$ cat src/rtl/imem_loader_arb.sv
// imem_loader_arb: streams a program image into the instruction memory over a
// valid/ready word interface, stalls the pipeline until a load has completed,
// then arbitrates fetch-stage read access to the memory.
module imem_loader_arb #(
  parameter int DEPTH = 256,
  parameter int AW    = 8
) (
  input  logic          clk,
  input  logic          rst,
  // program source
  input  logic          load_start,
  input  logic [AW:0]   load_len,
  input  logic          load_valid,
  input  logic [31:0]   load_data,
  output logic          load_ready,
  output logic          load_done,
  output logic [AW:0]   load_count,
  // memory write port
  output logic          mem_we,
  output logic [AW-1:0] mem_waddr,
  output logic [31:0]   mem_wdata,
  // fetch stage and memory read port
  input  logic          fetch_req,
  input  logic [31:0]   fetch_addr,
  output logic [AW-1:0] mem_raddr,
  input  logic [31:0]   mem_rdata,
  output logic [31:0]   fetch_instr,
  output logic          fetch_gnt,
  output logic          cpu_stall,
  output logic          fetch_err
);

  typedef enum logic [1:0] {
    IDLE = 2'd0,
    LOAD = 2'd1,
    DONE = 2'd2,
    RUN  = 2'd3
  } state_t;

  localparam logic [AW:0] DEPTH_W = (AW+1)'(DEPTH);
  localparam logic [AW:0] ONE_W   = (AW+1)'(1);

  state_t      state_q;
  logic [AW:0] len_q;
  logic [AW:0] count_q;
  logic [AW:0] count_d;
  logic        done_q;
  logic        err_q;

  logic [AW:0] len_clamped;
  logic        handshake;
  logic        in_run;
  logic        aligned;
  logic        in_range;
  logic        fetch_ok;

  // Oversized load requests are limited to the memory depth.
  assign len_clamped = (load_len > DEPTH_W) ? DEPTH_W : load_len;

  assign handshake = (state_q == LOAD) && load_valid;
  assign count_d   = count_q + ONE_W;
  assign in_run    = (state_q == RUN);

  // Word-aligned and inside the memory window; upper address bits must be zero.
  assign aligned  = (fetch_addr[1:0] == 2'b00);
  assign in_range = (fetch_addr[31:AW+2] == '0);
  assign fetch_ok = aligned && in_range;

  // Combinational decodes: the memory captures the write on the handshake edge,
  // and reset forces the state to IDLE so mem_we drops without waiting for a clock.
  assign load_ready  = (state_q == LOAD);
  assign mem_we      = handshake;
  assign mem_waddr   = count_q[AW-1:0];
  assign mem_wdata   = load_data;
  assign mem_raddr   = fetch_addr[AW+1:2];
  assign fetch_gnt   = in_run && fetch_req && fetch_ok;
  assign fetch_instr = fetch_gnt ? mem_rdata : 32'd0;
  assign cpu_stall   = !in_run;
  assign load_done   = done_q;
  assign load_count  = count_q;
  assign fetch_err   = err_q;

  // Load/run sequencer with registered done pulse, word count and sticky fetch error.
  always_ff @(posedge clk or posedge rst) begin
    if (rst) begin
      state_q <= IDLE;
      len_q   <= '0;
      count_q <= '0;
      done_q  <= 1'b0;
      err_q   <= 1'b0;
    end else begin
      done_q <= 1'b0;
      case (state_q)
        IDLE: begin
          if (load_start) begin
            len_q   <= len_clamped;
            count_q <= '0;
            err_q   <= 1'b0;
            if (len_clamped == '0) begin
              state_q <= DONE;
              done_q  <= 1'b1;
            end else begin
              state_q <= LOAD;
            end
          end
        end
        LOAD: begin
          // load_start is deliberately not looked at here.
          if (handshake) begin
            count_q <= count_d;
            if (count_d == len_q) begin
              state_q <= DONE;
              done_q  <= 1'b1;
            end
          end
        end
        DONE: begin
          state_q <= RUN;
        end
        RUN: begin
          // A reload takes priority over flagging a bad fetch in the same cycle.
          if (load_start) begin
            len_q   <= len_clamped;
            count_q <= '0;
            err_q   <= 1'b0;
            if (len_clamped == '0) begin
              state_q <= DONE;
              done_q  <= 1'b1;
            end else begin
              state_q <= LOAD;
            end
          end else if (fetch_req && !fetch_ok) begin
            err_q <= 1'b1;
          end
        end
        default: begin
          state_q <= IDLE;
        end
      endcase
    end
  end

endmodule
$ cat config.mk
export PLATFORM = asap7
export DESIGN_NAME = imem_loader_arb
export DESIGN_NICKNAME = d
export VERILOG_FILES = /design/src/rtl/imem_loader_arb.sv
export SDC_FILE = /design/constraint.sdc
export NUM_CORES = 1
export LEC_CHECK = 0
export BUFFER_PORTS_ARGS = -buffer_cell BUFx2_ASAP7_75t_R
export CAP_MARGIN = 10
export CORE_ASPECT_RATIO = 1.75
export CORE_MARGIN = 1
export CORE_UTILIZATION = 30
export CORNER = BC
export CTS_CLUSTER_DIAMETER = 15
export DETAILED_ROUTE_END_ITERATION = 10
export HOLD_SLACK_MARGIN = 6.0
export PLACE_DENSITY_LB_ADDON = 0.05
export SYNTH_ARGS = -nofsm -noshare
export SYNTH_HDL_FRONTEND = slang
export SYNTH_SLANG_ARGS = --single-unit
$ cat constraint.sdc
# times in ps, capacitances in fF
create_clock -name clk -period 240 [get_ports clk]
set_clock_uncertainty 10 [all_clocks]
set_input_delay 36 -clock clk [delete_from_list [all_inputs] [get_ports clk]]
set_output_delay 36 -clock clk [all_outputs]
set_load 1 [all_outputs]
# ---- Word-level counts from Yosys, hierarchy flattened
# Index checks and enable logic that the tools add are counted.
dict set report op_classes {
  n_reduce_logical 18
  addsub 1
  muxes 19
  eq_ne 9
  magnitude_cmp 1
}
# operator count
set ops {}
lappend ops {{$mux 32} 1}
lappend ops {{$mux 9} 3}
lappend ops {{$logic_not 22->1} 1}
lappend ops {{$pmux 9 s2} 1}
lappend ops {{$add 9x1->9 const B} 1}
lappend ops {{$eq 9x9->1} 1}
lappend ops {{$gt 9x9->1 const B} 1}
lappend ops {{$logic_not 9->1} 1}
lappend ops {{$reduce_and 3->1} 3}
lappend ops {{$mux 2} 4}
lappend ops {{$mux 1} 7}
lappend ops {{$ne 2x1->1 const B} 3}
lappend ops {{$pmux 2 s3} 1}
lappend ops {{$logic_and 1x1->1} 5}
lappend ops {{$eq 2x2->1 const B} 2}
lappend ops {{$logic_not 2->1} 2}
lappend ops {{$pmux 1 s2} 2}
lappend ops {{$reduce_bool 2->1} 2}
lappend ops {{$ne 3x2->1 const B} 1}
lappend ops {{$eq 2x1->1 const B} 1}
lappend ops {{$logic_not 1->1} 2}
lappend ops {{$ne 2x2->1 const B} 1}
lappend ops {{$reduce_and 2->1} 1}
lappend ops {{$reduce_or 2->1} 1}
dict set report totals {
  ff_bits 22
  input_bits 110
}

# ---- Longest topological paths before layout
# Gate-level depths: netlist of run 1.
dict set report depth {
  word_depth 7
  mapped_depth 7
  mapped_depth_nobuf 7
}

# ---- Worst setup path before layout of run 1
# OpenSTA, ideal clock, no wires.
dict set report synth_timing {
  kind {input-to-output}
  startpoint {input fetch_addr[27]}
  endpoint {output fetch_instr[22]}
  n_path_buf 1
  t_required_ps 194.0
  cell_stages 6
  slack_ps 13.2
  t_arrival_ps 180.8
  path_cell_list {OR4x1 OR5x1 NOR3x1 AND3x1 BUFx2 AND2x2}
}
dict set report synth_between {
  elab_chain_cells 4
}
# item line
set synth_rtl {}
lappend synth_rtl {{start, declared} 24} ;# input logic [31:0] fetch_addr,
lappend synth_rtl {{$logic_not 22->1} 66} ;# assign in_range = (fetch_addr[31:AW+2] == '0);
lappend synth_rtl {{$logic_and 1x1->1} 67} ;# assign fetch_ok = aligned && in_range;
lappend synth_rtl {{$logic_and 1x1->1} 76} ;# assign fetch_gnt = in_run && fetch_req && fetch_ok;
lappend synth_rtl {{net fetch_gnt} 28} ;# output logic fetch_gnt,
lappend synth_rtl {{$mux 32} 77} ;# assign fetch_instr = fetch_gnt ? mem_rdata : 32'd0;
lappend synth_rtl {{end, declared} 27} ;# output logic [31:0] fetch_instr,
# The timed path passes the listed nets, and every way through them passes these cells.

# ---- Worst setup path after layout of run 1
dict set report layout_timing {
  startpoint {input fetch_addr[31]}
  endpoint {output fetch_instr[29]}
}
dict set report layout_between {
  elab_chain_cells 4
}
# item line
set layout_rtl {}
lappend layout_rtl {{$logic_not 22->1} 66}
lappend layout_rtl {{$logic_and 1x1->1} 67}
lappend layout_rtl {{$logic_and 1x1->1} 76}
lappend layout_rtl {{$mux 32} 77}
# No other way between the ends.

==> results.md, run 1 <==
* VDD IR-drop max at 0.004192 V
* Final period util at 0.9938
* Routed WL at 819 um
* Root buffer cell: BUFx4
* Xor-xnor portion of the synthesized cell area at 0.08626
* Final Max Slew Viols at 0
* Antenna Nets Post-Route at 0
* Final net count at 483
* H-tree depth at 1
* Cts bufs inserted at 3
* Area added between synthesis and finish at 41.81%
* Core area at 97.28 um^2
* Endpoint type of the worst setup path: primary output
* Pwr/cell area at 22200 nW/um^2
* Final Critical Period at 238.5 ps
* Hold_sp: load_len[0]
* DR iter-0 viols at 22
* Gpl congestion at 0.5293
* Unrepaired setup endpoints after global routing: true
* Synth Cell Area at 29.92 um^2
* Vias in the first global route at 2591
* Die width at 9.548 um
* Worst-path clk slew at 19 ps
* Most frequent cells in the layout: 108 x BUFx2, 27 x AND2x2, 26 x INVx1
* TritonCTS clock tree: done
* Crit. Startpoint: fetch_addr[31]
* Share of cells above drive strength 1 at 0.6210
* Worst Tran Pin Value at 139.5 ps
* Largest family of logic cells by synthesized area: simple AND/OR/NAND/NOR gates
* Starting Density at 0.3076
* Detailed Place HPWL at 677.5 um
* Arrival @ worst endpoint at 193 ps
* DR vias at 2588
* Finished Cell Area at 42.43 um^2
* Count of final setup violators at 0
* Yosys top cell by area: DFFASRHQNx1
* Area fraction of the dominant cell type after synthesis at 0.2788
* Dpl cell area at 39.10 um^2
* MaxCap Viol Count at 0
* Final Hold Vio Count at 0
* ANT cells at 0
* Compound-Gate Fraction of Synth Area at 0.1667
* Clock latency on the worst-skew pair at 41 ps
* Rows at 48
* Critical Path RT at 194 ps
* Hold Path Class: input port to flip-flop
* GR Util All Layers at 0.06784
* CP Launch Type: input port
* Grt total ovfl at 0
* Simple-gate share of the synthesized area at 0.2705
* Ranking of synthesized cells by area: DFFASRHQNx1 28%, BUFx2 13%, AND2x2 12%
* Post-synth ARST share at 1.000
* Yosys cell types at 32
* Sink Count at 22
* Synthesized flop and latch total at 22
* First-pass GRT wire length at 1221 um
* Leak Pwr at 27.20 nW
* Full die area at 145.2 um^2
* Clock buffer depth at 2
* Min Hold Slack at 7.397 ps
* Worst R2R Start: load_count[3]
* Largest net degree at the start of global routing at 23
* Fill count at 561
* Syn Inst Count at 261
* Most common cell after layout, fill and taps aside: BUFx2
* Drc violations at 0
* Fmax at 4193 MHz
* Syn Area/Cell at 0.1146 um^2
* Adder-Cell Fraction of Synth Area at 0
* Crit Path Max Fanout at 8
* Mean routed wirelength per cell at 1.750 um
* Synth warn at 1
* TritonRoute pass-1 iters at 3
* Worst setup path class: input port to primary output
* Non-Filler Instances at 468
* IO Pins at 205
* Hold path depth at 3
* Placed insts at 453
* Main flop type after synthesis: DFFASRHQNx1
* Die Y at 15.21 um
* Register area share after synthesis at 0.2788
* Slew margin rel. at 0.5642
* Outcome: finished clean
* Worst reg2reg setup slack at 20 ps
* R2R depth at 5
* Drt via density at 5.530
* Port buffer count at 124
-- final cells by class --
class / instances / area (um^2) / area share
multi-input cells: 150 / 16.53 / 0.3897
repair buffers: 147 / 12.22 / 0.2880
flip-flops and latches: 22 / 8.340 / 0.1966
well taps: 96 / 2.799 / 0.06598
inverters: 27 / 1.196 / 0.02818
tie cells: 22 / 0.9623 / 0.02268
clock buffers: 3 / 0.3062 / 0.007216
clock inverters: 1 / 0.07290 / 0.001718
-- metal layers --
layer / wire length [um] / global-route usage / vias to the layer above
M1: - / - / 1006
M2: 247 / 0.1126 / 1281
M3: 404 / 0.1476 / 176
M4: 86 / 0.02989 / 107
M5: 79 / 0.03753 / 18
M6: 2 / 0.003668 / 0
M7: 0 / 0 / -
-- kinds of logic after synthesis --
group,after synthesis
XOR/XNOR,16
flip-flops,22
buffers and inverters,88
other,1
AND/OR/NAND/NOR,85
AO/OA/AOI/OAI,49
-- worst max-delay path, cell delays in order --
cell and delay (ps):
BUFx6f 9, OR4x1 25, OR5x1 30, NOR3x1 17, AND3x4 27, BUFx6f 18
AND2x2 15, BUFx2 13
-- cell usage after synthesis, drive strengths merged, types with 4 or more instances --
cell type,count
BUF,61
AND2,40
INV,27
DFFASRHQN,22
AO21,17
OA21,17
XNOR2,12
NAND2,9
OR3,8
OR4,8
OAI21,7
OR5,5
AO32,4
NOR2,4
XOR2,4
-- timing repair --
item / in CTS / in global routing
pin swaps: 5 / 6
hold buffers: 6 / 0
endpoints found under the hold margin: 6 / 0
cloned: 4 / 0
resized for setup: 13 / 49
endpoints found under the setup margin: 32 / 32
setup buffers: 0 / 1
-- per-stage QoR --
step	power (W)	util	setup TNS (ps)	worst slack (ps)
2_1_floorplan	0.0007691	-	0	13.20
6_report	0.0009419	0.4362	0	1.494
5_1_grt	0.0009839	0.4362	-29.29	-3.108
3_3_place_gp	0.0008605	0.4020	-241.2	-8.244
4_1_cts	0.0009450	0.4173	0	1.141
3_5_place_dp	0.0008616	0.4020	-254.8	-8.582
-- report_power, final --
group          switching (W)  internal, W   total, W
Clock              0.0000482    0.0000325  0.0000807
Combinational       0.000254     0.000355   0.000609
Sequential         0.0000472     0.000205   0.000253
Total               0.000349     0.000592   0.000942
-- sequential cells by signal, summed over array words and instances (netlist names) --
| name | flops |
|---|---|
| fetch_err | 1 |
| len_q | 9 |
| load_count | 9 |
| load_done | 1 |
| state_q | 2 |
-- path summary, 6_finish.rpt --
kind / endpoint
setup reg to reg: load_done
min in group asynchronous: load_count[2]
max in group asynchronous: len_q[8]
hold / removal: len_q[0]
hold reg to reg: len_q[7]
setup / recovery: fetch_instr[29]
(Power assumes the default switching activity.)
==> inputs of run 2 (changes only) <==
BUFFER_PORTS_ARGS = -buffer_cell BUFx4_ASAP7_75t_R   (was -buffer_cell BUFx2_ASAP7_75t_R)
CTS_CLUSTER_DIAMETER = 25   (was 15)
clock period = 305 ps   (was 240 ps; I/O delays follow)
==> results.md, run 2 (synthesis gave the netlist of run 1 again) <==
* Outcome: finished clean
* Core area at 97.28 um^2
* Sink Count at 22
* Vias in the first global route at 2402
* Area added between synthesis and finish at 41.18%
* Antenna Nets Post-Route at 0
* Critical Path RT at 249 ps
* Grt total ovfl at 0
* Crit Path Max Fanout at 33
* IO Pins at 205
* Final net count at 461
* Die Y at 15.21 um
* Port buffer count at 124
* P_int at 0.0004898 W
* Share of cells above drive strength 1 at 0.5943
* DR iter-0 viols at 18
* H-tree depth at 1
* Setup Fix Bufs, Post-CTS at 0
* Worst Tran Pin Value at 140.4 ps
* Clock buffer depth at 2
* P_sw at 0.0002652 W
* Most frequent cells in the layout: 127 x BUFx4, 40 x AND2x2, 26 x INVx1
* Fill count at 523
* Root buffer cell: BUFx4
* Starting Density at 0.3076
* Setup TNS at 0 ps
* TritonCTS clock tree: done
* Die width at 9.548 um
* Slew margin rel. at 0.5613
* Mean routed wirelength per cell at 1.769 um
* MaxCap Viol Count at 0
* CP Capture Point: fetch_instr[10]
* Worst setup path class: input port to primary output
* ANT cells at 0
* Clock latency on the worst-skew pair at 41 ps
* Most common cell after layout, fill and taps aside: BUFx4
* TritonRoute pass-1 iters at 3
* Min Hold Slack at 15.20 ps
* Endpoint type of the worst setup path: primary output
* CP Launch Type: input port
* Worst reg2reg setup slack at 59 ps
* Hold Path Class: input port to flip-flop
* Final Hold Vio Count at 0
* Leak Pwr at 26.43 nW
* Fmax at 3586 MHz
* First-pass GRT wire length at 1194 um
* Routed WL at 789 um
* R2R depth at 5
* PostCTS Resize Cnt at 0
* Rows at 48
* Worst-path clk slew at 20 ps
* Comb power frac at 0.607
* Worst R2R Start: load_count[0]
* Pwr/cell area at 17870 nW/um^2
* Final period util at 0.9142
* VDD IR-drop max at 0.003777 V
* Full die area at 145.2 um^2
* Largest net degree at the start of global routing at 34
* GR Util All Layers at 0.06618
* Cts bufs inserted at 3
* Final Max Slew Viols at 0
* Sequential share of power at 0.296
* Drc violations at 0
* Clk network pwr share at 0.097
* Final Critical Period at 278.8 ps
* Gpl congestion at 0.5423
* Crit. Startpoint: fetch_addr[18]
* Arrival @ worst endpoint at 223 ps
* Number of hold buffers added after CTS at 0
* Drt via density at 5.462
* DR vias at 2436
* Worst flop-to-flop path endpoint: load_done
* Sw Ratio at 0.3513
* Detailed Place HPWL at 680.4 um
* Count of final setup violators at 0
* Unrepaired setup endpoints after global routing: false
==> run 2: cell count changes in the layout (fill, tap and decap cells not counted), sizes merged <==
cell  change
INV       -1
BUF      -21
==> run 2: stage by stage <==
step | utilization | setup WS [ps] | area, um^2 | total power, W | cells
finish | 0.4342 | 26.17 | 42.24 | 0.0007550 | 446
global route | 0.4342 | 19.63 | 42.24 | 0.0007862 | 446
CTS | 0.4342 | 26.51 | 42.24 | 0.0007624 | 446
detailed placement | 0.4293 | 26.55 | 41.76 | 0.0006890 | 442
global placement | 0.4293 | 27.61 | 41.76 | 0.0006877 | 442
floorplan | - | 58.70 | 30.84 | 0.0006052 | 282
==> run 2: per-layer routing <==
layer	wire, um	global-route usage
M7	0	0
M6	2	0.003668
M5	72	0.03609
M4	88	0.03132
M3	391	0.1417
M2	234	0.1112
==> run 2: final cells by class <==
type	instances	area, um^2	share of cell area
timing repair buffer	125	12.80	0.3031
tie	22	0.9623	0.02278
clock buffer	4	0.4811	0.01139
sequential	22	8.340	0.1974
inverter	27	1.196	0.02831
tap	96	2.799	0.06628
multi-input combinational	150	15.66	0.3707
==> run 2: power groups by stage <==
| stage | Sequential, W | Combinational [W] | Clock (W) |
|---|---|---|---|
| 2_1_floorplan | 0.000195 | 0.000411 | 0 |
| 3_3_place_gp | 0.000227 | 0.000461 | 0 |
| 3_5_place_dp | 0.000227 | 0.000462 | 0 |
| 4_1_cts | 0.000224 | 0.000463 | 0.0000755 |
| 5_1_grt | 0.000228 | 0.000480 | 0.0000780 |
| 6_report | 0.000224 | 0.000458 | 0.0000735 |
==> run 2: how the worst min path moves through the flow <==
stage                    end  cells after the start         from
floorplan           len_q[7]                      1     len_q[7]
global placement    len_q[6]                      1     len_q[6]
detailed placement  len_q[7]                      1     len_q[7]
CTS                 len_q[6]                      3  load_len[8]
global route        len_q[8]                      2  load_len[8]
finish              len_q[6]                      3  load_len[8]
==> run 2: critical path, stage by stage <==
cell    delay, ps
BUFx4          16
OR4x1          25
OR5x1          36
NOR3x1         16
AND3x1         21
BUFx6f         21
AND2x2         19
BUFx4          17
==> inputs of run 3 (changes only) <==
CELL_PAD_IN_SITES_DETAIL_PLACEMENT = 1   (was unset)
CELL_PAD_IN_SITES_GLOBAL_PLACEMENT = 1   (was unset)
==> results.md, run 3 (synthesis gave the netlist of run 1 again) <==
* Outcome: finished clean
* Final Hold Vio Count at 0
* H-tree depth at 1
* Routed WL at 842 um
* TritonCTS clock tree: done
* Slew margin rel. at 0.5674
* Number of hold buffers added after CTS at 0
* Leak Pwr at 26.43 nW
* Clock buffer depth at 2
* Sink Count at 22
* R2R depth at 5
* DR iter-0 viols at 31
* Root buffer cell: BUFx4
* Full die area at 145.2 um^2
* Detailed Place HPWL at 743.5 um
* Drt via density at 5.626
* Stages on worst setup path at 8
* Rows at 48
* Crit path buf inv count at 3
* Reg area at 8.340 um^2
* Final Max Slew Viols at 0
* Vias in the first global route at 2435
* Drc violations at 0
* Multi-input combinational cell area at 15.66 um^2
* Starting Density at 0.3076
* Gpl congestion at 0.5129
* Port buffer count at 124
* ANT cells at 0
* Final Util at 0.4342
* Area added between synthesis and finish at 41.18%
* TritonRoute pass-1 iters at 2
* CP Launch Type: input port
* Die Y at 15.21 um
* Cts bufs inserted at 3
* Worst-path clk slew at 19 ps
* PostCTS Resize Cnt at 0
* Most common cell after layout, fill and taps aside: BUFx4
* CP Cell Sequence: BUFx4 -> OR4x1 -> OR5x1 -> NOR3x1 -> AND3x1 -> BUFx6f -> AND2x2 -> BUFx4
* VDD IR-drop max at 0.003702 V
* Min Hold Slack at 14.84 ps
* Dpl cell area at 41.76 um^2
* DR vias at 2509
* Clock latency on the worst-skew pair at 40 ps
* Worst setup path class: input port to primary output
* Critical Path RT at 249 ps
* CP max stage delay at 36 ps
* Worst Tran Pin Value at 138.4 ps
* IO Pins at 205
* First-pass GRT wire length at 1250 um
* Most frequent cells in the layout: 127 x BUFx4, 40 x AND2x2, 26 x INVx1
* Pwr/cell area at 17900 nW/um^2
* Final period util at 0.9231
* MaxCap Viol Count at 0
* GR Util All Layers at 0.07025
* Slowest cell on the critical path: OR5x1
* Count of final setup violators at 0
* Hold Path Class: input port to flip-flop
* Final Critical Period at 281.5 ps
* Largest net degree at the start of global routing at 34
* Crit Path Max Fanout at 33
* Core area at 97.28 um^2
* Mean routed wirelength per cell at 1.888 um
* Final net count at 461
* Setup TNS at 0 ps
* Fill count at 672
* Most frequent CP cell: BUFx4
* Share of cells above drive strength 1 at 0.5943
* Crit-path leading delay family: simple AND/OR/NAND/NOR gates
* Setup Fix Bufs, Post-CTS at 0
* Die width at 9.548 um
* Antenna Nets Post-Route at 0
* Endpoint type of the worst setup path: primary output
* Grt total ovfl at 0
* Hold path depth at 3
* Fmax at 3552 MHz
* Unrepaired setup endpoints after global routing: false
* Arrival @ worst endpoint at 226 ps
* Finished Cell Area at 42.24 um^2
run 3: cell counts in the layout (fill, tap and decap cells not counted):
Identical to the previous run, type by type.
run 3: power by group:
part	switching [W]	leakage (nW)	internal (W)	total, W
Clock	0.0000349	0.381	0.0000384	0.0000733
Sequential	0.0000604	2.49	0.000162	0.000222
Combinational	0.000171	23.6	0.000290	0.000461
Total	0.000266	26.4	0.000490	0.000756
run 3: through the flow:
| step | cells | total power, W | worst slack [ps] |
|---|---|---|---|
| after floorplan | 282 | 0.0006052 | 58.70 |
| after global placement | 442 | 0.0006896 | 27.02 |
| after detailed placement | 442 | 0.0006912 | 25.57 |
| after CTS | 446 | 0.0007636 | 25.64 |
| after global routing | 446 | 0.0007866 | 18.80 |
| final | 446 | 0.0007561 | 23.46 |
run 3: cell type report:
type                            instances  area share
Clock buffer                            4     0.01139
Sequential cell                        22      0.1974
Tap cell                               96     0.06628
Inverter                               27     0.02831
Timing Repair Buffer                  125      0.3031
Multi-Input combinational cell        150      0.3707
Tie cell                               22     0.02278
run 3: final timing paths:
path,to,slack (ps),start
max,fetch_instr[20],23,fetch_addr[27]
min in group asynchronous,load_count[7],31,rst
min,len_q[6],15,load_len[8]
max in group asynchronous,load_count[4],230,rst
max reg2reg,load_done,58,load_count[0]
min reg2reg,len_q[6],30,len_q[6]
run 3: metal layers:
layer | up-vias | track usage | wire length, um
M3 | 187 | 0.1585 | 424
M2 | 1240 | 0.1177 | 257
M5 | 6 | 0.03637 | 76
M4 | 114 | 0.02644 | 82
M7 | - | 0 | 0
M1 | 962 | - | -
M6 | 0 | 0.0009170 | 0
run 3: worst register-to-register path, stage by stage, from the launching register on:
cell	delay [ps]
DFFASRHQNx1	65
OR4x2	48
OR5x1	40
XNOR2x1	20
XOR2x2	31
AO32x1	21
